`src/rtl/uart_rx_ext_pkg.sv`:
```
// Shared types and constants for the UART receive path.
package uart_pkg;

    typedef enum logic [2:0] {
        IDLE,
        START,
        DATA,
        PARITY,
        STOP1,
        STOP2
    } rx_state_t;

    typedef enum logic [1:0] {
        PAR_NONE = 2'd0,
        PAR_EVEN = 2'd1,
        PAR_ODD  = 2'd2
    } parity_t;

    localparam int unsigned ERR_FRAME  = 0;
    localparam int unsigned ERR_PARITY = 1;

    // Encoding 3 is reserved and behaves as no parity.
    function automatic logic parity_enabled(input logic [1:0] mode);
        return (mode == PAR_EVEN) || (mode == PAR_ODD);
    endfunction

endpackage

```
`src/rtl/uart_rx_ext_edge2en.sv`:
```
// Edge-to-enable converter: one-cycle pulse on the selected edge of sig_i.
module edge2en #(
    parameter bit FALL = 1'b1
) (
    input  logic clk_i,
    input  logic rst_n_i,
    input  logic sig_i,
    output logic en_o
);

    logic sig_q;

    always_ff @(posedge clk_i or negedge rst_n_i) begin
        if (!rst_n_i) sig_q <= 1'b1;
        else          sig_q <= sig_i;
    end

    assign en_o = FALL ? (sig_q & ~sig_i) : (~sig_q & sig_i);

endmodule

```
`src/rtl/uart_rx_ext_sync_fifo.sv`:
```
// Synchronous first-word-fall-through FIFO with occupancy output.
module sync_fifo #(
    parameter int unsigned WIDTH = 8,
    parameter int unsigned DEPTH = 8
) (
    input  logic                     clk_i,
    input  logic                     rst_n_i,
    input  logic                     wr_en_i,
    input  logic [WIDTH-1:0]         wr_data_i,
    input  logic                     rd_en_i,
    output logic [WIDTH-1:0]         rd_data_o,
    output logic                     full_o,
    output logic                     empty_o,
    output logic [$clog2(DEPTH):0]   level_o
);

    localparam int unsigned AW = $clog2(DEPTH);

    logic [WIDTH-1:0] mem [DEPTH];
    logic [AW-1:0]    wr_ptr_q, rd_ptr_q;
    logic [AW:0]      level_q;
    logic             rd_ok, wr_ok;

    assign empty_o   = (level_q == '0);
    assign full_o    = (level_q == (AW+1)'(DEPTH));
    assign level_o   = level_q;
    assign rd_data_o = mem[rd_ptr_q];

    // A push into a full FIFO is accepted only when the head leaves in the same cycle.
    assign rd_ok = rd_en_i & ~empty_o;
    assign wr_ok = wr_en_i & (~full_o | rd_ok);

    always_ff @(posedge clk_i or negedge rst_n_i) begin
        if (!rst_n_i) begin
            for (int unsigned i = 0; i < DEPTH; i++) mem[i] <= '0;
            wr_ptr_q <= '0;
            rd_ptr_q <= '0;
            level_q  <= '0;
        end else begin
            if (wr_ok) begin
                mem[wr_ptr_q] <= wr_data_i;
                wr_ptr_q      <= wr_ptr_q + AW'(1);
            end
            if (rd_ok) rd_ptr_q <= rd_ptr_q + AW'(1);
            case ({wr_ok, rd_ok})
                2'b10:   level_q <= level_q + (AW+1)'(1);
                2'b01:   level_q <= level_q - (AW+1)'(1);
                default: level_q <= level_q;
            endcase
        end
    end

endmodule

```
`src/rtl/uart_rx_ext.sv`:
```
// UART receiver with runtime parity/stop config and RX FIFO.
// Optional break detection is enabled by defining UART_RX_BREAK_DET_EN.
module uart_rx_ext
    import uart_pkg::*;
#(
    parameter int unsigned DATA_WIDTH = 8,
    parameter int unsigned FIFO_DEPTH = 8
) (
    input  logic                          clk_i,
    input  logic                          rst_n_i,
    input  logic                          uart_rx_i,
    input  logic [31:0]                   uart_rx_baud_div_i,
    input  logic [1:0]                    uart_rx_parity_i,
    input  logic                          uart_rx_stop2_i,
    output logic [DATA_WIDTH-1:0]         uart_rx_data_o,
    output logic [1:0]                    uart_rx_err_o,
    output logic                          uart_rx_data_vld_o,
    input  logic                          uart_rx_data_rdy_i,
    output logic [$clog2(FIFO_DEPTH):0]   uart_rx_level_o,
    output logic                          uart_rx_ovf_o,
    input  logic                          uart_rx_ovf_clr_i,
    output logic                          uart_rx_break_o
);

    localparam int unsigned BIT_W = (DATA_WIDTH > 1) ? $clog2(DATA_WIDTH) : 1;

    rx_state_t             state_q, state_d;
    logic                  rx_s1, rx_s2, start_fall;
    logic [31:0]           cnt_q, div_q;
    logic                  tick_q;
    logic [1:0]            par_q;
    logic                  stop2_q;
    logic [DATA_WIDTH-1:0] sh_q;
    logic [BIT_W-1:0]      bit_cnt_q;
    logic                  perr_q, ferr_q;
    logic                  finish;
    logic [1:0]            fin_err;
    logic                  fin_brk;
    logic                  push_q;
    logic [DATA_WIDTH-1:0] push_data_q;
    logic [1:0]            push_err_q;
    logic                  brk_q;
    logic                  ovf_q;
    logic                  fifo_full, fifo_empty, pop;

    always_ff @(posedge clk_i or negedge rst_n_i) begin
        if (!rst_n_i) begin
            rx_s1 <= 1'b1;
            rx_s2 <= 1'b1;
        end else begin
            rx_s1 <= uart_rx_i;
            rx_s2 <= rx_s1;
        end
    end

    edge2en #(.FALL(1'b1)) u_start_edge (
        .clk_i   (clk_i),
        .rst_n_i (rst_n_i),
        .sig_i   (rx_s2),
        .en_o    (start_fall)
    );

    always_ff @(posedge clk_i or negedge rst_n_i) begin
        if (!rst_n_i) state_q <= IDLE;
        else          state_q <= state_d;
    end

    always_comb begin
        state_d = state_q;
        finish  = 1'b0;
        fin_err = '0;
        fin_err[ERR_FRAME]  = ferr_q | ~rx_s2;
        fin_err[ERR_PARITY] = perr_q;
        case (state_q)
            IDLE:   if (start_fall) state_d = START;
            START:  if (tick_q) state_d = rx_s2 ? IDLE : DATA;
            DATA:   if (tick_q && bit_cnt_q == BIT_W'(DATA_WIDTH-1))
                        state_d = parity_enabled(par_q) ? PARITY : STOP1;
            PARITY: if (tick_q) state_d = STOP1;
            STOP1:  if (tick_q) begin
                        state_d = stop2_q ? STOP2 : IDLE;
                        finish  = ~stop2_q;
                    end
            STOP2:  if (tick_q) begin
                        state_d = IDLE;
                        finish  = 1'b1;
                    end
            default: state_d = IDLE;
        endcase
    end

`ifdef UART_RX_BREAK_DET_EN
    // Cleared by any high sample in parity or STOP1; data-zero is checked at finish.
    logic brk_cand_q;
    assign fin_brk = brk_cand_q & ~(|sh_q) & ((state_q == STOP2) | ~rx_s2);

    always_ff @(posedge clk_i or negedge rst_n_i) begin
        if (!rst_n_i) brk_cand_q <= 1'b0;
        else if (tick_q) begin
            if (state_q == START) brk_cand_q <= 1'b1;
            else if ((state_q == PARITY || state_q == STOP1) && rx_s2) brk_cand_q <= 1'b0;
        end
    end
`else
    assign fin_brk = 1'b0;
`endif

    always_ff @(posedge clk_i or negedge rst_n_i) begin
        if (!rst_n_i) begin
            cnt_q       <= '0;
            div_q       <= '0;
            tick_q      <= 1'b0;
            par_q       <= '0;
            stop2_q     <= 1'b0;
            sh_q        <= '0;
            bit_cnt_q   <= '0;
            perr_q      <= 1'b0;
            ferr_q      <= 1'b0;
            push_q      <= 1'b0;
            push_data_q <= '0;
            push_err_q  <= '0;
            brk_q       <= 1'b0;
        end else begin
            if (state_q == IDLE) begin
                if (start_fall) begin
                    cnt_q   <= uart_rx_baud_div_i >> 1;
                    div_q   <= uart_rx_baud_div_i;
                    par_q   <= uart_rx_parity_i;
                    stop2_q <= uart_rx_stop2_i;
                end
            end else begin
                cnt_q <= (cnt_q == div_q) ? '0 : cnt_q + 32'd1;
            end
            tick_q <= (state_q != IDLE) && (cnt_q == div_q);

            if (tick_q) begin
                case (state_q)
                    START: if (!rx_s2) begin
                        sh_q      <= '0;
                        bit_cnt_q <= '0;
                        perr_q    <= 1'b0;
                        ferr_q    <= 1'b0;
                    end
                    DATA: begin
                        sh_q      <= {rx_s2, sh_q[DATA_WIDTH-1:1]};
                        bit_cnt_q <= bit_cnt_q + BIT_W'(1);
                    end
                    PARITY: perr_q <= ((^sh_q) ^ rx_s2) != (par_q == PAR_ODD);
                    STOP1, STOP2: if (!rx_s2) ferr_q <= 1'b1;
                    default: ;
                endcase
            end

            push_q <= finish & ~fin_brk;
            brk_q  <= finish & fin_brk;
            if (finish) begin
                push_data_q <= sh_q;
                push_err_q  <= fin_err;
            end
        end
    end

    assign pop = ~fifo_empty & uart_rx_data_rdy_i;

    sync_fifo #(
        .WIDTH (DATA_WIDTH + 2),
        .DEPTH (FIFO_DEPTH)
    ) u_fifo (
        .clk_i     (clk_i),
        .rst_n_i   (rst_n_i),
        .wr_en_i   (push_q),
        .wr_data_i ({push_err_q, push_data_q}),
        .rd_en_i   (uart_rx_data_rdy_i),
        .rd_data_o ({uart_rx_err_o, uart_rx_data_o}),
        .full_o    (fifo_full),
        .empty_o   (fifo_empty),
        .level_o   (uart_rx_level_o)
    );

    always_ff @(posedge clk_i or negedge rst_n_i) begin
        if (!rst_n_i)                        ovf_q <= 1'b0;
        else if (push_q & fifo_full & ~pop)  ovf_q <= 1'b1;
        else if (uart_rx_ovf_clr_i)          ovf_q <= 1'b0;
    end

    assign uart_rx_ovf_o      = ovf_q;
    assign uart_rx_data_vld_o = ~fifo_empty;
    assign uart_rx_break_o    = brk_q;

endmodule
```
`config.mk`:
```
export PLATFORM = ihp-sg13g2
export DESIGN_NAME = uart_rx_ext
export DESIGN_NICKNAME = d
export VERILOG_FILES = /design/src/rtl/uart_rx_ext_pkg.sv /design/src/rtl/uart_rx_ext_edge2en.sv /design/src/rtl/uart_rx_ext_sync_fifo.sv /design/src/rtl/uart_rx_ext.sv
export SDC_FILE = /design/constraint.sdc
export NUM_CORES = 1
export LEC_CHECK = 0
export ABC_AREA = 1
export BUFFER_PORTS_ARGS = -buffer_cell sg13g2_buf_2
export CAP_MARGIN = 20
export CORE_AREA = 18 18 132 247
export CTS_CLUSTER_SIZE = 6
export DETAILED_ROUTE_END_ITERATION = 6
export DIE_AREA = 0 0 150 265
export GPL_ROUTABILITY_DRIVEN = 0
export HOLD_SLACK_MARGIN = 0.1
export PLACE_DENSITY = 0.87
export SLEW_MARGIN = 20
export SYNTH_ARGS = -nofsm -noshare
export SYNTH_HDL_FRONTEND = slang
export SYNTH_SLANG_ARGS = --single-unit
```
`constraint.sdc`:
```
create_clock -name clk_i -period 5.6 [get_ports clk_i]
set_input_delay 0.28 -clock clk_i [delete_from_list [all_inputs] [get_ports clk_i]]
set_output_delay 0.28 -clock clk_i [all_outputs]
set_load 0.05 [all_outputs]
```
`ihp-sg13g2_excerpts/config.mk`:
```
# From ihp-sg13g2/config.mk (excerpt)
# A value set with ?= is a default, which the design's own settings replace.
export DONT_USE_CELLS += \
sg13g2_lgcp_1 \
sg13g2_sighold \
sg13g2_slgcp_1 \
sg13g2_dfrbp_2
export IO_PLACER_V ?= Metal2
export IO_PLACER_H ?= Metal3
export MIN_ROUTING_LAYER    ?= Metal2
export MAX_ROUTING_LAYER    ?= Metal5
```
`ihp-sg13g2_excerpts/tech.lef`:
```
# From ihp-sg13g2/lef/sg13g2_tech.lef (excerpt)
LAYER Metal2
  TYPE ROUTING ;
  DIRECTION VERTICAL ;
  PITCH 0.48 ;
  WIDTH 0.20 ;
END Metal2
LAYER Metal3
  TYPE ROUTING ;
  DIRECTION HORIZONTAL ;
  PITCH 0.42 ;
  WIDTH 0.20 ;
END Metal3
LAYER Metal4
  TYPE ROUTING ;
  DIRECTION VERTICAL ;
  PITCH 0.48 ;
  WIDTH 0.20 ;
END Metal4
LAYER Metal5
  TYPE ROUTING ;
  DIRECTION HORIZONTAL ;
  PITCH 0.42 ;
  WIDTH 0.20 ;
END Metal5
# From ihp-sg13g2/lef/sg13g2_stdcell.lef (excerpt)
SITE CoreSite
  CLASS CORE ;
  SIZE 0.48 BY 3.78 ;
END CoreSite
```
`ihp-sg13g2_excerpts/setRC.tcl`:
```
# From ihp-sg13g2/setRC.tcl (excerpt)
# Resistance in kohm and capacitance in pF, per um of wire. Final timing uses extracted values instead.
set_layer_rc -layer Metal2 -resistance 2.53519E-03 -capacitance 1.69121E-04
set_layer_rc -layer Metal3 -resistance 1.54329E-03 -capacitance 1.82832E-04
set_layer_rc -layer Metal4 -resistance 6.31424E-04 -capacitance 1.66454E-04
set_layer_rc -layer Metal5 -resistance 6.84051E-04 -capacitance 8.57431E-05
set_wire_rc -signal -resistance 2.07259E-03 -capacitance 1.73072E-04
set_wire_rc -clock -resistance 2.48603E-03 -capacitance 1.44812E-04
```
`ihp-sg13g2_excerpts/cells.lib`:
```
/* Parts of the Liberty data used for synthesis and timing (excerpt, values as in the source).
   Cells: for some kinds of gate, the type with the most total area after synthesis of run 1. It
   also covers part of the worst setup path after layout of run 1. Some of that path's arcs have
   their delay table, with only the index points near the path's slews and loads. Everything else is
   left out. */
/* ihp-sg13g2/lib/sg13g2_stdcell_typ_1p20V_25C.lib */
library (sg13g2_stdcell_typ_1p20V_25C) {
  delay_model : table_lookup;
  capacitive_load_unit (1,pf);
  leakage_power_unit : "1pW";
  time_unit : "1ns";
  voltage_unit : "1V";
  nom_temperature : 25;
  nom_voltage : 1.2;
  operating_conditions (sg13g2_stdcell_typ_1p20V_25C) {
    process : 1;
    temperature : 25;
    voltage : 1.2;
  }
  lu_table_template (TIMING_DELAY_7x7ds1) {
    variable_1 : input_net_transition;
    variable_2 : total_output_net_capacitance;
  }
  cell (sg13g2_dfrbpq_1) {
    area : 48.9888;
    cell_leakage_power : 510.516;
    pin (Q) {
      direction : "output";
      function : "IQ";
      timing () {
        related_pin : "CLK";
        timing_sense : non_unate;
        timing_type : rising_edge;
        cell_rise (TIMING_DELAY_7x7ds1) {
          index_1 ("0.0186, 0.0966");
          index_2 ("0.001, 0.0234");
          values ( \
            "0.156312, 0.221556", \
            "0.193883, 0.259702" \
          );
        }
      }
    }
    pin (CLK) {
      direction : "input";
      capacitance : 0.00276968;
      rise_capacitance : 0.00296935;
      fall_capacitance : 0.00253673;
    }
    pin (D) {
      direction : "input";
      capacitance : 0.00141962;
      rise_capacitance : 0.00140953;
      fall_capacitance : 0.00142972;
    }
    pin (RESET_B) {
      direction : "input";
      capacitance : 0.00508666;
      rise_capacitance : 0.00509659;
      fall_capacitance : 0.00507838;
    }
    ff (IQ,IQN) {
      clear : "RESET_B'";
      clocked_on : "CLK";
      next_state : "D";
    }
  }
  cell (sg13g2_inv_1) {
    area : 5.4432;
    cell_leakage_power : 63.0032;
    pin (Y) {
      direction : "output";
      function : "!(A)";
    }
    pin (A) {
      direction : "input";
      capacitance : 0.00286745;
      rise_capacitance : 0.0029192;
      fall_capacitance : 0.00281571;
    }
  }
  cell (sg13g2_mux2_1) {
    area : 18.144;
    cell_leakage_power : 246.339;
    pin (X) {
      direction : "output";
      function : "(!S*A0)+(S*A1)";
    }
    pin (A0) {
      direction : "input";
      capacitance : 0.00278055;
      rise_capacitance : 0.00282301;
      fall_capacitance : 0.00273808;
    }
    pin (A1) {
      direction : "input";
      capacitance : 0.00288461;
      rise_capacitance : 0.0029269;
      fall_capacitance : 0.00284232;
    }
    pin (S) {
      direction : "input";
      capacitance : 0.00505031;
      rise_capacitance : 0.00509659;
      fall_capacitance : 0.00500403;
    }
  }
  cell (sg13g2_nand2_1) {
    area : 7.2576;
    cell_leakage_power : 81.2456;
    pin (Y) {
      direction : "output";
      function : "!(A*B)";
      timing () {
        related_pin : "A";
        timing_sense : negative_unate;
        timing_type : combinational;
        cell_rise (TIMING_DELAY_7x7ds1) {
          index_1 ("0.0186, 0.0966, 0.174, 0.3294, 0.6408");
          index_2 ("0.001, 0.0234, 0.039");
          values ( \
            "0.022718, 0.0868603, 0.130096", \
            "0.0437056, 0.129513, 0.174291", \
            "0.0541793, 0.163308, 0.213434", \
            "0.0673349, 0.215685, 0.278617", \
            "0.0822709, 0.29173, 0.37664" \
          );
        }
        cell_fall (TIMING_DELAY_7x7ds1) {
          index_1 ("0.0186, 0.0966");
          index_2 ("0.001, 0.0234");
          values ( \
            "0.0301493, 0.124142", \
            "0.0529312, 0.165599" \
          );
        }
      }
    }
    pin (A) {
      direction : "input";
      capacitance : 0.00288593;
      rise_capacitance : 0.00292764;
      fall_capacitance : 0.00284422;
    }
    pin (B) {
      direction : "input";
      capacitance : 0.00297812;
      rise_capacitance : 0.00309603;
      fall_capacitance : 0.0028602;
    }
  }
  cell (sg13g2_nand2_2) {
    area : 10.8864;
    pin (Y) {
      direction : "output";
      function : "!(A*B)";
      timing () {
        related_pin : "B";
        timing_sense : negative_unate;
        timing_type : combinational;
        cell_fall (TIMING_DELAY_7x7ds1) {
          index_1 ("0.0186, 0.0966, 0.174");
          index_2 ("0.001, 0.0468");
          values ( \
            "0.0335398, 0.133185", \
            "0.0573555, 0.170153", \
            "0.0707263, 0.201703" \
          );
        }
      }
    }
    pin (A) {
      direction : "input";
      capacitance : 0.00559162;
      rise_capacitance : 0.00568422;
      fall_capacitance : 0.00549903;
    }
    pin (B) {
      direction : "input";
      capacitance : 0.00571313;
      rise_capacitance : 0.00595231;
      fall_capacitance : 0.00547395;
    }
  }
  cell (sg13g2_nor3_2) {
    area : 16.3296;
    pin (Y) {
      direction : "output";
      function : "!(A+B+C)";
      timing () {
        related_pin : "C";
        timing_sense : negative_unate;
        timing_type : combinational;
        cell_rise (TIMING_DELAY_7x7ds1) {
          index_1 ("0.0186, 0.0966, 0.174, 0.3294, 0.6408");
          index_2 ("0.001, 0.0468, 0.078");
          values ( \
            "0.0462979, 0.253526, 0.390759", \
            "0.0695274, 0.282839, 0.420789", \
            "0.0837911, 0.313448, 0.451341", \
            "0.103388, 0.372808, 0.514885", \
            "0.131708, 0.469908, 0.631673" \
          );
        }
      }
    }
    pin (A) {
      direction : "input";
      capacitance : 0.00575969;
      rise_capacitance : 0.00569391;
      fall_capacitance : 0.00582547;
    }
    pin (B) {
      direction : "input";
      capacitance : 0.0057518;
      rise_capacitance : 0.00575015;
      fall_capacitance : 0.00575344;
    }
    pin (C) {
      direction : "input";
      capacitance : 0.00557185;
      rise_capacitance : 0.00574315;
      fall_capacitance : 0.00540054;
    }
  }
  cell (sg13g2_o21ai_1) {
    area : 9.072;
    cell_leakage_power : 126.64;
    pin (Y) {
      direction : "output";
      function : "!((A1+A2)*B1)";
    }
    pin (A1) {
      direction : "input";
      capacitance : 0.00337155;
      rise_capacitance : 0.00346418;
      fall_capacitance : 0.00327892;
    }
    pin (A2) {
      direction : "input";
      capacitance : 0.0033406;
      rise_capacitance : 0.00352754;
      fall_capacitance : 0.00315366;
    }
    pin (B1) {
      direction : "input";
      capacitance : 0.00320963;
      rise_capacitance : 0.00329962;
      fall_capacitance : 0.00311964;
    }
  }
}
```
Use of the excerpt's cells after synthesis of run 1
Instances and area: dfrbpq_1 (number 189, area of all instances 9258.9 um^2); nand2_1 (number 167, area of all instances 1212.0 um^2); o21ai_1 (number 124, area of all instances 1124.9 um^2); mux2_1 (number 45, area of all instances 816.5 um^2); inv_1 (number 102, area of all instances 555.2 um^2); nor3_2 (number 5, area of all instances 81.6 um^2); nand2_2 (number 1, area of all instances 10.9 um^2); types not in the excerpt (21) (number 337, area of all instances 3344.1 um^2); all cells (number 970, area of all instances 16404.2 um^2).

Worst setup path after layout of run 1, arc by arc
Loads are pin plus wire capacitance. Wire resistance can move a delay away from a plain table lookup.

Kind: register to register. Clock arrival at the launching flip-flop: 0.3640 ns.

Arcs: dfrbpq_1 (pins CLK -> Q, edges rise -> rise, wire delay to the input 0.0000 ns, input transition 0.0273 ns, fanout 3, output load 0.0211 pF, arc delay 0.2188 ns, output arrival 0.5828 ns); nand2_2 (pins B -> Y, edges rise -> fall, wire delay to the input 0.0003 ns, input transition 0.0927 ns, fanout 4, output load 0.0181 pF, arc delay 0.0979 ns, output arrival 0.6810 ns); nor3_2 (pins C -> Y, edges fall -> rise, wire delay to the input 0.0001 ns, input transition 0.0693 ns, fanout 2, output load 0.0146 pF, arc delay 0.1239 ns, output arrival 0.8050 ns); nand4_1 (pins A -> Y, edges rise -> fall, wire delay to the input 0.0003 ns, input transition 0.1272 ns, fanout 4, output load 0.0240 pF, arc delay 0.2875 ns, output arrival 1.0928 ns); nor3_2 (pins C -> Y, edges fall -> rise, wire delay to the input 0.0002 ns, input transition 0.2890 ns, fanout 2, output load 0.0075 pF, arc delay 0.1352 ns, output arrival 1.2282 ns); nand4_1 (pins A -> Y, edges rise -> fall, wire delay to the input 0.0000 ns, input transition 0.1186 ns, fanout 4, output load 0.0352 pF, arc delay 0.3716 ns, output arrival 1.5998 ns); nor3_2 (pins C -> Y, edges fall -> rise, wire delay to the input 0.0014 ns, input transition 0.4049 ns, fanout 2, output load 0.0081 pF, arc delay 0.1546 ns, output arrival 1.7558 ns); nand4_1 (pins A -> Y, edges rise -> fall, wire delay to the input 0.0000 ns, input transition 0.1359 ns, fanout 4, output load 0.0194 pF, arc delay 0.2513 ns, output arrival 2.0072 ns); nor3_2 (pins C -> Y, edges fall -> rise, wire delay to the input 0.0001 ns, input transition 0.2464 ns, fanout 2, output load 0.0073 pF, arc delay 0.1272 ns, output arrival 2.1345 ns); nand4_1 (pins A -> Y, edges rise -> fall, wire delay to the input 0.0001 ns, input transition 0.1119 ns, fanout 4, output load 0.0216 pF, arc delay 0.2610 ns, output arrival 2.3955 ns); nor3_2 (pins C -> Y, edges fall -> rise, wire delay to the input 0.0004 ns, input transition 0.2664 ns, fanout 8, output load 0.0381 pF, arc delay 0.3005 ns, output arrival 2.6965 ns); nand4_1 (pins A -> Y, edges rise -> fall, wire delay to the input 0.0006 ns, input transition 0.2944 ns, fanout 3, output load 0.0120 pF, arc delay 0.2333 ns, output arrival 2.9304 ns); nand2_1 (pins A -> Y, edges fall -> rise, wire delay to the input 0.0000 ns, input transition 0.2022 ns, fanout 1, output load 0.0055 pF, arc delay 0.0801 ns, output arrival 3.0105 ns); nand2_1 (pins A -> Y, edges rise -> fall, wire delay to the input 0.0001 ns, input transition 0.0635 ns, fanout 1, output load 0.0052 pF, arc delay 0.0627 ns, output arrival 3.0732 ns); nand2_1 (pins A -> Y, edges fall -> rise, wire delay to the input 0.0001 ns, input transition 0.0476 ns, fanout 1, output load 0.0049 pF, arc delay 0.0430 ns, output arrival 3.1163 ns); nand2_1 (pins A -> Y, edges rise -> fall, wire delay to the input 0.0000 ns, input transition 0.0416 ns, fanout 1, output load 0.0019 pF, arc delay 0.0410 ns, output arrival 3.1574 ns).

Arrival time: 3.1574 ns. Data required time: 5.8461 ns. Setup slack: 2.6887 ns.

==> results.txt, run 1 <==
The post-synthesis instance area is 16,400 um^2. After synthesis, the mean cell area works out to 16.9 um^2. The critical-path maximum fanout is 8. The count of cells resized by post-cts repair came out at 0. The number of global-route vias before repair came out at 7,492. The launch point of the critical path is cnt_q[1].

Synthesis produced a netlist with a net count of 1,010. The flow inserted 0 tap cells. Traced cell by cell, the critical path runs through nand2_2, nor3_2, nand4_1, nor3_2, nand4_1, nor3_2, nand4_1, nor3_2, nand4_1, nor3_2, nand4_1, nand2_1, nand2_1, nand2_1, nand2_1.

The worst setup path category is reg -> reg. The total routing resource utilization after global routing came out at 11.5%. The standby leakage power came out at 0.576 uW. Static timing analysis puts the maximum clock frequency at 343 MHz.

The number of DRC markers after the initial detailed-route iteration is 689. The actual slew at the worst max-slew pin came out at 0.405 ns. The via count is 8,196. The worst hold path terminates at stop2_q. The post-route DRC violation count is 0. The maximum number of pins on one net before global-route repair came out at 17. The total area inside the core boundary comes to 25,800 um^2. The startpoint identified for the worst hold timing path is uart_rx_stop2_i.

The clock-pin slew on the worst setup and hold paths is 0.03 ns. Port buffering added 55 buffers. The ratio of cells with drive above 1 in the final layout came out at 9.83%.

The clock tree from TritonCTS is done. The worst setup slack after layout came out at 2.69 ns. The via count normalized by instance count came out at 7.20. After clock tree synthesis, the setup repair step added 0 buffers. The count of maximum capacitance violations is 0. The number of antenna violations at the first check in global routing was 0. The clock tree root driver cell is buf_8. The hold-fix buffer count after cts is 14.

The pre-antenna-repair detailed-routing pass consisted of 5 iterations. The floorplan step defined a die boundary enclosing 39,800 um^2. In the post-synthesis netlist, the biggest area contributors are dfrbpq_1, nand2_1, o21ai_1, mux2_1, inv_1. The hold violation total from the final report came out at 0. In this run the critical register-to-register path is launched from cnt_q[1].

After floorplanning, the core was divided into 60 placement rows. The count of cell types in the netlist came out at 28. The count of pins over their slew limit is 0.

The flow ran to the end, but the final reports show violations. Summed over all layers, the routed wires come to 34,800 um. The slack of the worst reg-to-reg path is 2.69 ns.

Counting every sink on the clock net gives 189. The number of endpoints failing setup at the final stage is 0. The sum of negative setup slack came out at 0 ns. The number of max-fanout violations in the final report came out at 1. The sort of element at the start of the critical path is a flip-flop. Synthesis inferred 189 register bits. The path type of the worst min-delay path is in -> reg. For the worst setup path, the data required time is 5.85 ns.

For this run, the leading register cell type out of synthesis is dfrbpq_1. The ratio of final minimum period to clock period is 52.0%. Synthesis produced 970 cells. After global routing the overflow that remains totals 0.

Subtracting the final worst setup slack from the clock period gives 2.91 ns. For this run, the number of Yosys warnings is 1. The routed length per instance came out at 30.6 um. The total clock buffers created by CTS is 49. Counting instances, the worst hold path has a depth of 2. For the worst-skew pair, the clock arrives at the later sink with an insertion delay of 0.38 ns. dfrbpq_1 takes more of the synthesized area than any other cell. For this configuration, the core starts out at a cell density of 63.6%. Setup repair after global routing left no endpoint under its margin.

The first global-routing pass estimated 51,700 um of wire. The level count of the clock H-tree is 5. At the end of the flow, the number of nets in the layout was 1,178.

In this run the power density over the cells is 251 nW/um^2. The critical path arrival came out at 3.16 ns. The length in cells of the worst reg-to-reg path came out at 15. The most numerous cell in the Yosys netlist is dfrbpq_1. The number of antenna repair diodes came out at 0.

The post-synthesis sequential area ratio is 56.4%. The endpoint identified for the worst register-to-register timing path is cnt_q[31]. The maximum clock skew at final layout came out at 0.0217 ns. The checks that failed: max-fanout violations.

The cell type of the slowest stage on the worst timing path is nand4_1. The die width is 150 um. During I/O placement, the number of pins put on the boundary was 57. The die is 265 um tall. The largest incremental delay on the critical path came out at 0.37 ns. After synthesis, the largest area contributor takes up 56.4% of total cell area.

The worst setup slack after placement is 2.87 ns. The buffer levels on the longest clock path is 3. The maximum vdd drop is 4510 uV. Relative to the synthesized area, the layout overhead comes to 16.4%. The commonest cells after synthesis are dfrbpq_1, nand2_1, o21ai_1, inv_1, a21oi_1. The tightest slew margin relative to the limit came out at 83.9%.

The worst setup path is captured at a flip-flop. The HPWL after detailed placement came out at 24,600 um. In this run the remaining antenna-violating nets after routing total 0.
## metrics by stage
| step | cells | utilization [%] | instance area (um^2) | power (uW) | hold WS (ns) |
|---|---|---|---|---|---|
| 2_1_floorplan | 970 | - | 16400 | 3100 | 0.184 |
| 3_3_place_gp | 1063 | 66.6 | 17200 | 3420 | 0.190 |
| 3_5_place_dp | 1063 | 66.6 | 17200 | 3460 | 0.189 |
| 4_1_cts | 1129 | 73.4 | 18900 | 4740 | 0.101 |
| 5_1_grt | 1139 | 74.0 | 19100 | 4960 | 0.103 |
| 6_report | 1139 | 74.0 | 19100 | 4800 | 0.115 |
## registers in the layout, indices dropped and copies added, names as in the netlist, 2 cells and up
register and cells:
par_q 2, bit_cnt_q 3, u_fifo.mem 80, div_q 32, state_q 3, u_fifo.wr_ptr_q 3
cnt_q 32, push_data_q 8, u_fifo.level_o 4, u_fifo.rd_ptr_q 3, sh_q 8, push_err_q 2
## cells by family (layout without fill, tap and decap cells)
kind of cell / Yosys count / count (layout) / synth area share [%]
AO/OA/AOI/OAI: 253 / 253 / 15.2
flip-flops: 189 / 189 / 56.4
AND/OR/NAND/NOR: 289 / 289 / 14.2
other: 1 / 1 / 0.0442
multiplexers: 45 / 45 / 4.98
buffers and inverters: 155 / 324 / 5.73
XOR/XNOR: 38 / 38 / 3.36
## worst max-delay path, delay by kind of cell (launching register included)
| kind | cells | cell delay (ns) |
|---|---|---|
| simple gates | 15 | 2.56 |
| flops | 1 | 0.22 |
## layout by cell type (no fill, tap or decap), types with 10 or more instances in the layout
master         instances
buf_16                16
nand2b_1              10
inv_1                105
a22oi_1               43
nand3_1               41
a221oi_1              19
mux2_1                45
dfrbpq_1             189
dlygate4sd3_1         24
a21oi_1               61
nor2_1                36
buf_1                 89
nand2_1              167
xnor2_1               20
xor2_1                18
buf_8                 33
buf_2                 55
o21ai_1              124
## routing by layer
metal	vias to the layer above	routed length, um	track usage (%)
Metal1	3794	-	-
Metal2	3765	18800	33.5
Metal3	630	11400	13.3
Metal4	7	4570	1.36
Metal5	-	16	0
## cell type report
cell class	count	area (um^2)
Clock buffer	49	1500
Sequential cell	189	9260
Inverter	104	570
Fill cell	989	6710
Clock inverter	3	16.3
Multi-Input combinational cell	625	6200
Tie cell	1	7.26
Timing Repair Buffer	168	1540
## how the worst max path moves through the flow
stage	slack (ns)	endpoint	cells past startpoint
floorplan	3.47	cnt_q[31]	15
finish	2.69	cnt_q[31]	15
detailed placement	2.87	cnt_q[31]	15
CTS	2.80	cnt_q[31]	15
global route	2.45	cnt_q[31]	15
global placement	3.02	cnt_q[31]	15
## power by group
part | switching (uW) | internal, uW
logic | 727 | 419
clock network | 418 | 849
registers | 174 | 2210
(Power assumes the default switching activity.)
==> inputs of run 2 (changes only) <==
Settings changed: CORE_AREA 18 18 132 247 to 18 18 143 269, DIE_AREA 0 0 150 265 to 0 0 161 287, PLACE_DENSITY 0.87 to 0.77.
Clock period 5.6 ns to 2.5 ns, I/O delays scaled along.
==> run 2 against run 1 <==
  * Setup slack worse by 2.4 ns
  * Cell count increased by 1.9%
  * Critical path depth grew 1
  * Hold slack improved by 0.077 ns
  * Die area increased by 16%
  * Sequential share of layout area fell by 0.82 points
  * Core utilization down 11 points
  * Power is 120% higher
  * The flow still finishes with violations (max-fanout violations)
  * Via count decreased by 8.4%
  * Cell area is 1.7% higher
==> results.txt, run 2 (synthesis results as in run 1) <==
The length of routed Metal4 wiring came out at 1130 um (-75%). The number of antenna repair diodes is 0 (unchanged). The total routing resource utilization after global routing was 8.78% (-2.7 points). The final reports fail on max-fanout violations. The number of search-and-repair iterations in the first detailed-routing pass is 6 (+1). The post-route Metal2 wirelength is 15,600 um (-17%). The count of placed standard cells including taps came out at 1,065 (+0.19%). The hold violation total from the final report came out at 0 (unchanged). The flip-flop count of the largest register, all copies and words added came to 80 (unchanged). The actual slew at the worst max-slew pin is 0.404 ns (-0.000798 ns).

The area used by sequential logic in the layout is 9260 um^2 (unchanged). The number of endpoints failing setup at the final stage is 0 (unchanged). The count of pins on the block boundary is 57 (unchanged). The number of global-route vias before repair came to 7,626 (+1.8%). The via count normalized by instance count is 6.47 (-10%). The clock latency at the later pin of the worst-skew pair came out at 0.37 ns (about the same). The largest registers in the layout are u_fifo.mem: 80 flops, cnt_q: 32 flops, div_q: 32 flops. The floorplan core area was 31,000 um^2 (+20%). The flow ran to the end, but the final reports show violations.

The initial cell density of the core is 52.9% (-11 points). The required time at the endpoint of the critical path came out at 2.74 ns (-3.11 ns). STA classifies the critical path startpoint as a flip-flop. The worst setup path is captured at a flip-flop.

The critical path arrival was 2.48 ns (-0.68 ns). The total clock buffers created by CTS came out at 49 (unchanged). The number of max-fanout violations in the final report came out at 1 (unchanged).

The via count came out at 7,511 (-8.4%). The tightest slew margin relative to the limit came out at 83.9% (about the same). The post-route DRC violation count was 0 (unchanged). The number of DRC markers after the initial detailed-route iteration came to 493 (-28%). The startpoint identified for the worst register-to-register timing path is cnt_q[1].

The count of input and output buffers is 55 (unchanged). Compared with the post-synthesis result, the final layout area differs by 18.4%. The ratio of cells with drive above 1 in the final layout is 9.91% (+0.072 points). The length in cells of the worst reg-to-reg path came to 16 (+1). The most flop-heavy register is u_fifo.mem. The area of the die came out at 46,200 um^2 (+16%). The net count of the finished layout is 1,200 (+1.9%). The top routing layer in use is Metal5.

The standby leakage power is 0.864 uW (+50%). The level count of the clock H-tree is 5 (unchanged). The slack of the worst reg-to-reg path came out at 0.26 ns (-2.43 ns). The height of the die is 287 um (+8.3%). Setup repair after global routing left no endpoint under its margin.

TritonCTS built the clock tree. The achievable clock frequency came out at 446 MHz (+30%). The buffer levels on the longest clock path came out at 3 (unchanged). The HPWL after detailed placement is 21,700 um (-12%). The min-delay analysis places its worst path in the category reg -> reg. The root buffer cell chosen for the clock tree is buf_8. The maximum number of pins on one net before global-route repair came out at 17 (unchanged). The multi-input logic area came to 6200 um^2 (unchanged).

The routed length on Metal3 is 12,900 um (+13%). The final standard cell count with taps included and fillers excluded is 1,161 (+1.9%). The ratio of final minimum period to clock period is 89.8% (+38 points). The number of tap cells added at floorplan is 0 (unchanged).

The critical path in this run is classified as reg -> reg. The number of core rows is 66 (+10%). The critical-path maximum fanout is 6 (-2). The fill cell total of the finished layout was 1,493 (+51%). The global-route congestion overflow total came out at 0 (unchanged). The wire length of the first global-routing pass is 47,800 um (-7.6%). The clock period minus worst slack came to 2.24 ns (-0.667 ns).

In this run the critical register-to-register path is captured at cnt_q[26]. The worst hold slack was 0.192 ns (+0.0766 ns). The maximum clock skew at final layout is 0.0145 ns (-0.00721 ns).

Leaving out fill and tap cells, the most frequent cell in the layout is dfrbpq_1. The power density relative to cell area is 542 nW/um^2 (+120%). In the layout the commonest cells are dfrbpq_1, nand2_1, o21ai_1, inv_1, buf_1. The sum of negative setup slack came to 0 ns (unchanged). The count of maximum capacitance violations is 0 (unchanged).

The power after layout is 10,500 uW (+120%). The routed length per instance came to 25.6 um (-16%). The final wirelength is 29,700 um (-15%). The number of antenna violations at the first check in global routing came out at 0 (unchanged). The die width came out at 161 um (+7.3%). The post-route antenna net violation count is 0 (unchanged). The path with the worst hold slack has its endpoint at rx_s2. The clock-pin slew on the worst setup and hold paths is 0.03 ns (about the same). The startpoint identified for the worst hold timing path is rx_s1.

The number of stages on the worst hold path is 0 (-2). The count of pins over their slew limit is 0 (unchanged). The maximum vdd drop came out at 11,700 uV (+160%). The sink count of the clock tree came out at 189 (unchanged).
-- run 2: final cells by class --
| type | count | area share [%] |
|---|---|---|
| Multi-Input combinational cell | 625 | 31.9 |
| Inverter | 104 | 2.93 |
| Clock buffer | 49 | 7.74 |
| Clock inverter | 3 | 0.0841 |
| Tie cell | 1 | 0.0374 |
| Timing Repair Buffer | 190 | 9.61 |
| Sequential cell | 189 | 47.7 |
-- run 2: routing by layer --
metal | global-route usage, % | up-vias
Metal1 | - | 3825
Metal2 | 22.5 | 3480
Metal3 | 13.6 | 202
Metal4 | 0.0692 | 4
Metal5 | 0 | -
-- run 2: critical path: stages, from the launching register on --
cell and delay [ns]:
dfrbpq_1 0.21, nand2_2 0.10, nor3_2 0.10, nand4_1 0.15
nor3_2 0.11, nand4_1 0.14, buf_4 0.11, nor3_2 0.09
nand4_1 0.17, nor3_2 0.11, nand4_1 0.16, nor3_2 0.20
buf_1 0.13, nand2_1 0.09, nand2_1 0.05, nand3_1 0.09
a22oi_1 0.08
-- run 2: worst max path at each step --
stage               depth (start not counted)      from   endpoint  slack (ns)
global route                               15  cnt_q[1]  cnt_q[28]        0.03
detailed placement                         13  cnt_q[1]  cnt_q[31]        0.27
CTS                                        14  cnt_q[1]  cnt_q[28]        0.19
global placement                           15  cnt_q[1]  cnt_q[31]        0.31
finish                                     16  cnt_q[1]  cnt_q[26]        0.26
floorplan                                  15  cnt_q[1]  cnt_q[31]        0.37
-- run 2: through the flow --
step	setup slack, ns	utilization [%]	cell area [um^2]
detailed placement	0.266	55.5	17200
floorplan	0.372	-	16400
finish	0.256	62.6	19400
global placement	0.311	55.5	17200
global route	0.0329	62.6	19400
CTS	0.192	62.5	19400
-- run 2: report_power, final --
group	switching [uW]	internal [uW]	total, uW
Sequential	348	4940	5290
Combinational	1470	949	2420
Clock	917	1900	2820
-- run 2: repair_timing --
| item | in CTS | in global routing |
|---|---|---|
| gates resized for setup | 0 | 0 |
| setup buffers | 0 | 4 |
| endpoints found under the setup margin | 0 | 3 |
| hold endpoints to repair | 74 | 0 |
| hold buffers | 40 | 0 |
==> inputs of run 3 (changes only) <==
Settings changed: CTS_BUF_LIST from default to sg13g2_buf_16, PLACE_DENSITY 0.77 to default, PLACE_DENSITY_LB_ADDON from default to 0.25.
==> run 3 against run 2 <==
  * The flow still finishes with violations (max-fanout violations)
  * Clock power grew 40%
  * Sequential power about the same
  * Count of clock-buffer cells in the layout stayed put
  * Global-route usage is 0.31 points higher
  * Non-clock buffer count decreased by 2
  * Critical path depth did not move
  * Wire length up 2.6%
  * Sequential share of layout area fell by 1.6 points
  * Largest cell class unchanged
  * Largest power group unchanged
  * Highest routed layer unchanged
==> results.txt, run 3 (synthesis results as in run 1) <==
The flow ran to the end, but the final reports show violations. The checks that failed: max-fanout violations. The ratio of final minimum period to clock period came to 92.7% (+2.9 points). The HPWL after detailed placement is 22,000 um (+1.8%). The total routing resource utilization after global routing is 9.09% (+0.31 points).

The power density relative to cell area is 582 nW/um^2 (+7.3%). Ranked by flip-flop count, first place goes to u_fifo.mem. The number of max-fanout violations in the final report was 1 (unchanged). The total cell area at the placement stage came to 17,200 um^2 (-0.18%). The critical-path maximum fanout is 6 (unchanged).

The area growth from synthesis to layout is 22.4%. The routed length per instance is 26.3 um (+2.8%). TritonCTS built the clock tree. The count of input and output buffers came out at 55 (unchanged). The height of the die came out at 287 um (unchanged). The area of the die came out at 46,200 um^2 (unchanged). The hold violation total from the final report came to 0 (unchanged). The post-route DRC violation count came out at 0 (unchanged). The length of routed Metal4 wiring is 921 um (-18%). The clock-pin slew on the worst setup and hold paths came out at 0.02 ns (about the same).

The library cells used most frequently in the layout, excluding fill and tap cells, are dfrbpq_1, nand2_1, o21ai_1, inv_1, buf_1. The clock latency at the later pin of the worst-skew pair is 0.30 ns (-0.07 ns). The number of DRC markers after the initial detailed-route iteration came out at 335 (-32%).

The via count normalized by instance count is 6.42 (-0.84%). The final instance area is 20,100 um^2 (+3.4%). The via count is 7,435 (-1.0%). The maximum vdd drop came out at 11,100 uV (-5.0%). The number of core rows came out at 66 (unchanged). The routed length on Metal3 is 13,900 um (+7.4%). The number of global-route vias before repair is 7,778 (+2.0%). The largest registers in the layout are u_fifo.mem: 80 flops, cnt_q: 32 flops, div_q: 32 flops. The post-route Metal2 wirelength is 15,700 um (+0.53%). The length in cells of the worst reg-to-reg path is 16 (unchanged). The flip-flop count of the largest register, all copies and words added is 80 (unchanged). The most critical setup path has its startpoint at cnt_q[1]. The sum of negative setup slack came out at 0 ns (unchanged). The wire length of the first global-routing pass came to 49,200 um (+3.1%).

The worst setup path category is reg -> reg. The number of search-and-repair iterations in the first detailed-routing pass came out at 4 (-2). The number of endpoints failing setup at the final stage came out at 0 (unchanged). The power after layout was 11,700 uW (+11%). The count of pins on the block boundary came out at 57 (unchanged). The count of cells resized by post-cts repair was 0 (unchanged). The count of pins over their slew limit is 0 (unchanged).

The ratio of cells with drive above 1 in the final layout is 9.84% (-0.069 points). The floorplan core area came out at 31,000 um^2 (unchanged). The endpoint identified for the worst register-to-register timing path is cnt_q[30]. The total clock buffers created by CTS is 49 (unchanged). The required time at the endpoint of the critical path came out at 2.68 ns (-0.06 ns).

The maximum number of pins on one net before global-route repair is 17 (unchanged). The level count of the clock H-tree is 5 (unchanged). The tightest slew margin relative to the limit came out at 75.1% (-8.8 points). The actual slew at the worst max-slew pin is 0.624 ns (+0.219 ns). STA classifies the critical path endpoint as a flip-flop. Setup repair after global routing left no endpoint under its margin.

The library cell used most frequently in the layout, excluding fill and tap cells, is dfrbpq_1. The standby leakage power is 0.844 uW (-2.3%). The worst register-to-register path begins at cnt_q[1]. The critical path arrival is 2.49 ns (about the same). The net count of the finished layout is 1,198 (-0.17%). The number of tap cells added at floorplan came out at 0 (unchanged). The global-route congestion overflow total was 0 (unchanged).

The buffer levels on the longest clock path is 3 (unchanged). The number of antenna violations at the first check in global routing came out at 0 (unchanged). The sink count of the clock tree is 189 (unchanged). The path class of the tightest hold or removal check is in -> reg. The slack of the worst reg-to-reg path came out at 0.18 ns (-0.07 ns). The die width is 161 um (unchanged). The initial cell density of the core came out at 52.9% (unchanged).

The number of antenna repair diodes is 0 (unchanged). Following the worst setup path forward leads to its endpoint at cnt_q[30]. The maximum clock skew at final layout came out at 0.0158 ns (+0.00133 ns). The sort of element at the start of the critical path is a flip-flop. CTS placed an instance of buf_16 at the clock tree root. The count of maximum capacitance violations is 0 (unchanged). The final wirelength was 30,500 um (+2.6%).

The top routing layer in use is Metal5. The post-route antenna net violation count is 0 (unchanged). The clock period minus worst slack was 2.32 ns (+0.0732 ns). The achievable clock frequency is 432 MHz (-3.2%).
run 3: cell type report:
class,instances,area (um^2)
clock buffers,49,2220
clock inverters,3,16.3
fillers,1445,10900
inverters,104,570
multi-input cells,625,6200
flip-flops and latches,189,9260
tie cells,1,7.26
repair buffers,188,1810
run 3: how the worst min path moves through the flow:
stage / startpoint / slack, ns / end / cells after the start
finish: uart_rx_data_rdy_i / 0.16 / u_fifo.rd_ptr_q[0] / 3
floorplan: uart_rx_i / 0.18 / rx_s1 / 1
CTS: uart_rx_data_rdy_i / 0.13 / u_fifo.rd_ptr_q[0] / 3
detailed placement: rx_s1 / 0.19 / rx_s2 / 0
global route: uart_rx_data_rdy_i / 0.14 / u_fifo.rd_ptr_q[0] / 3
global placement: rx_s1 / 0.18 / rx_s2 / 0
run 3: critical path, cell delays in order (launching register included):
cell	delay [ns]
dfrbpq_1	0.20
nand2_2	0.10
nor3_2	0.09
nand4_1	0.15
nor3_2	0.11
nand4_1	0.14
buf_2	0.11
nor3_2	0.08
nand4_1	0.16
nor3_2	0.12
nand4_1	0.25
nor3_2	0.24
buf_1	0.14
nand3_1	0.10
nand2b_1	0.06
nand3_1	0.07
a21oi_1	0.07
run 3: metrics by stage:
stage / utilization, % / instances / setup WS (ns) / hold WS (ns)
finish: 64.8 / 1159 / 0.183 / 0.157
global route: 64.8 / 1159 / 0.0303 / 0.139
CTS: 64.6 / 1153 / 0.0634 / 0.132
detailed placement: 55.4 / 1063 / 0.137 / 0.186
global placement: 55.4 / 1063 / 0.215 / 0.185
floorplan: - / 970 / 0.372 / 0.176
run 3: where the power goes:
group          internal (uW)  switching (uW)
logic                    948            1500
clock network           2840            1110
registers               4950             341
run 3: metal layers:
metal	vias up	global-route usage, %
Metal1	3829	-
Metal2	3451	22.7
Metal3	153	14.5
Metal4	2	0.119
Metal5	-	0
run 3: repair_timing:
| action | 4_1_cts | 5_1_grt |
|---|---|---|
| hold buffers | 38 | 0 |
| endpoints found under the setup margin | 0 | 7 |
| endpoints found under the hold margin | 68 | 0 |
| setup buffers | 0 | 6 |
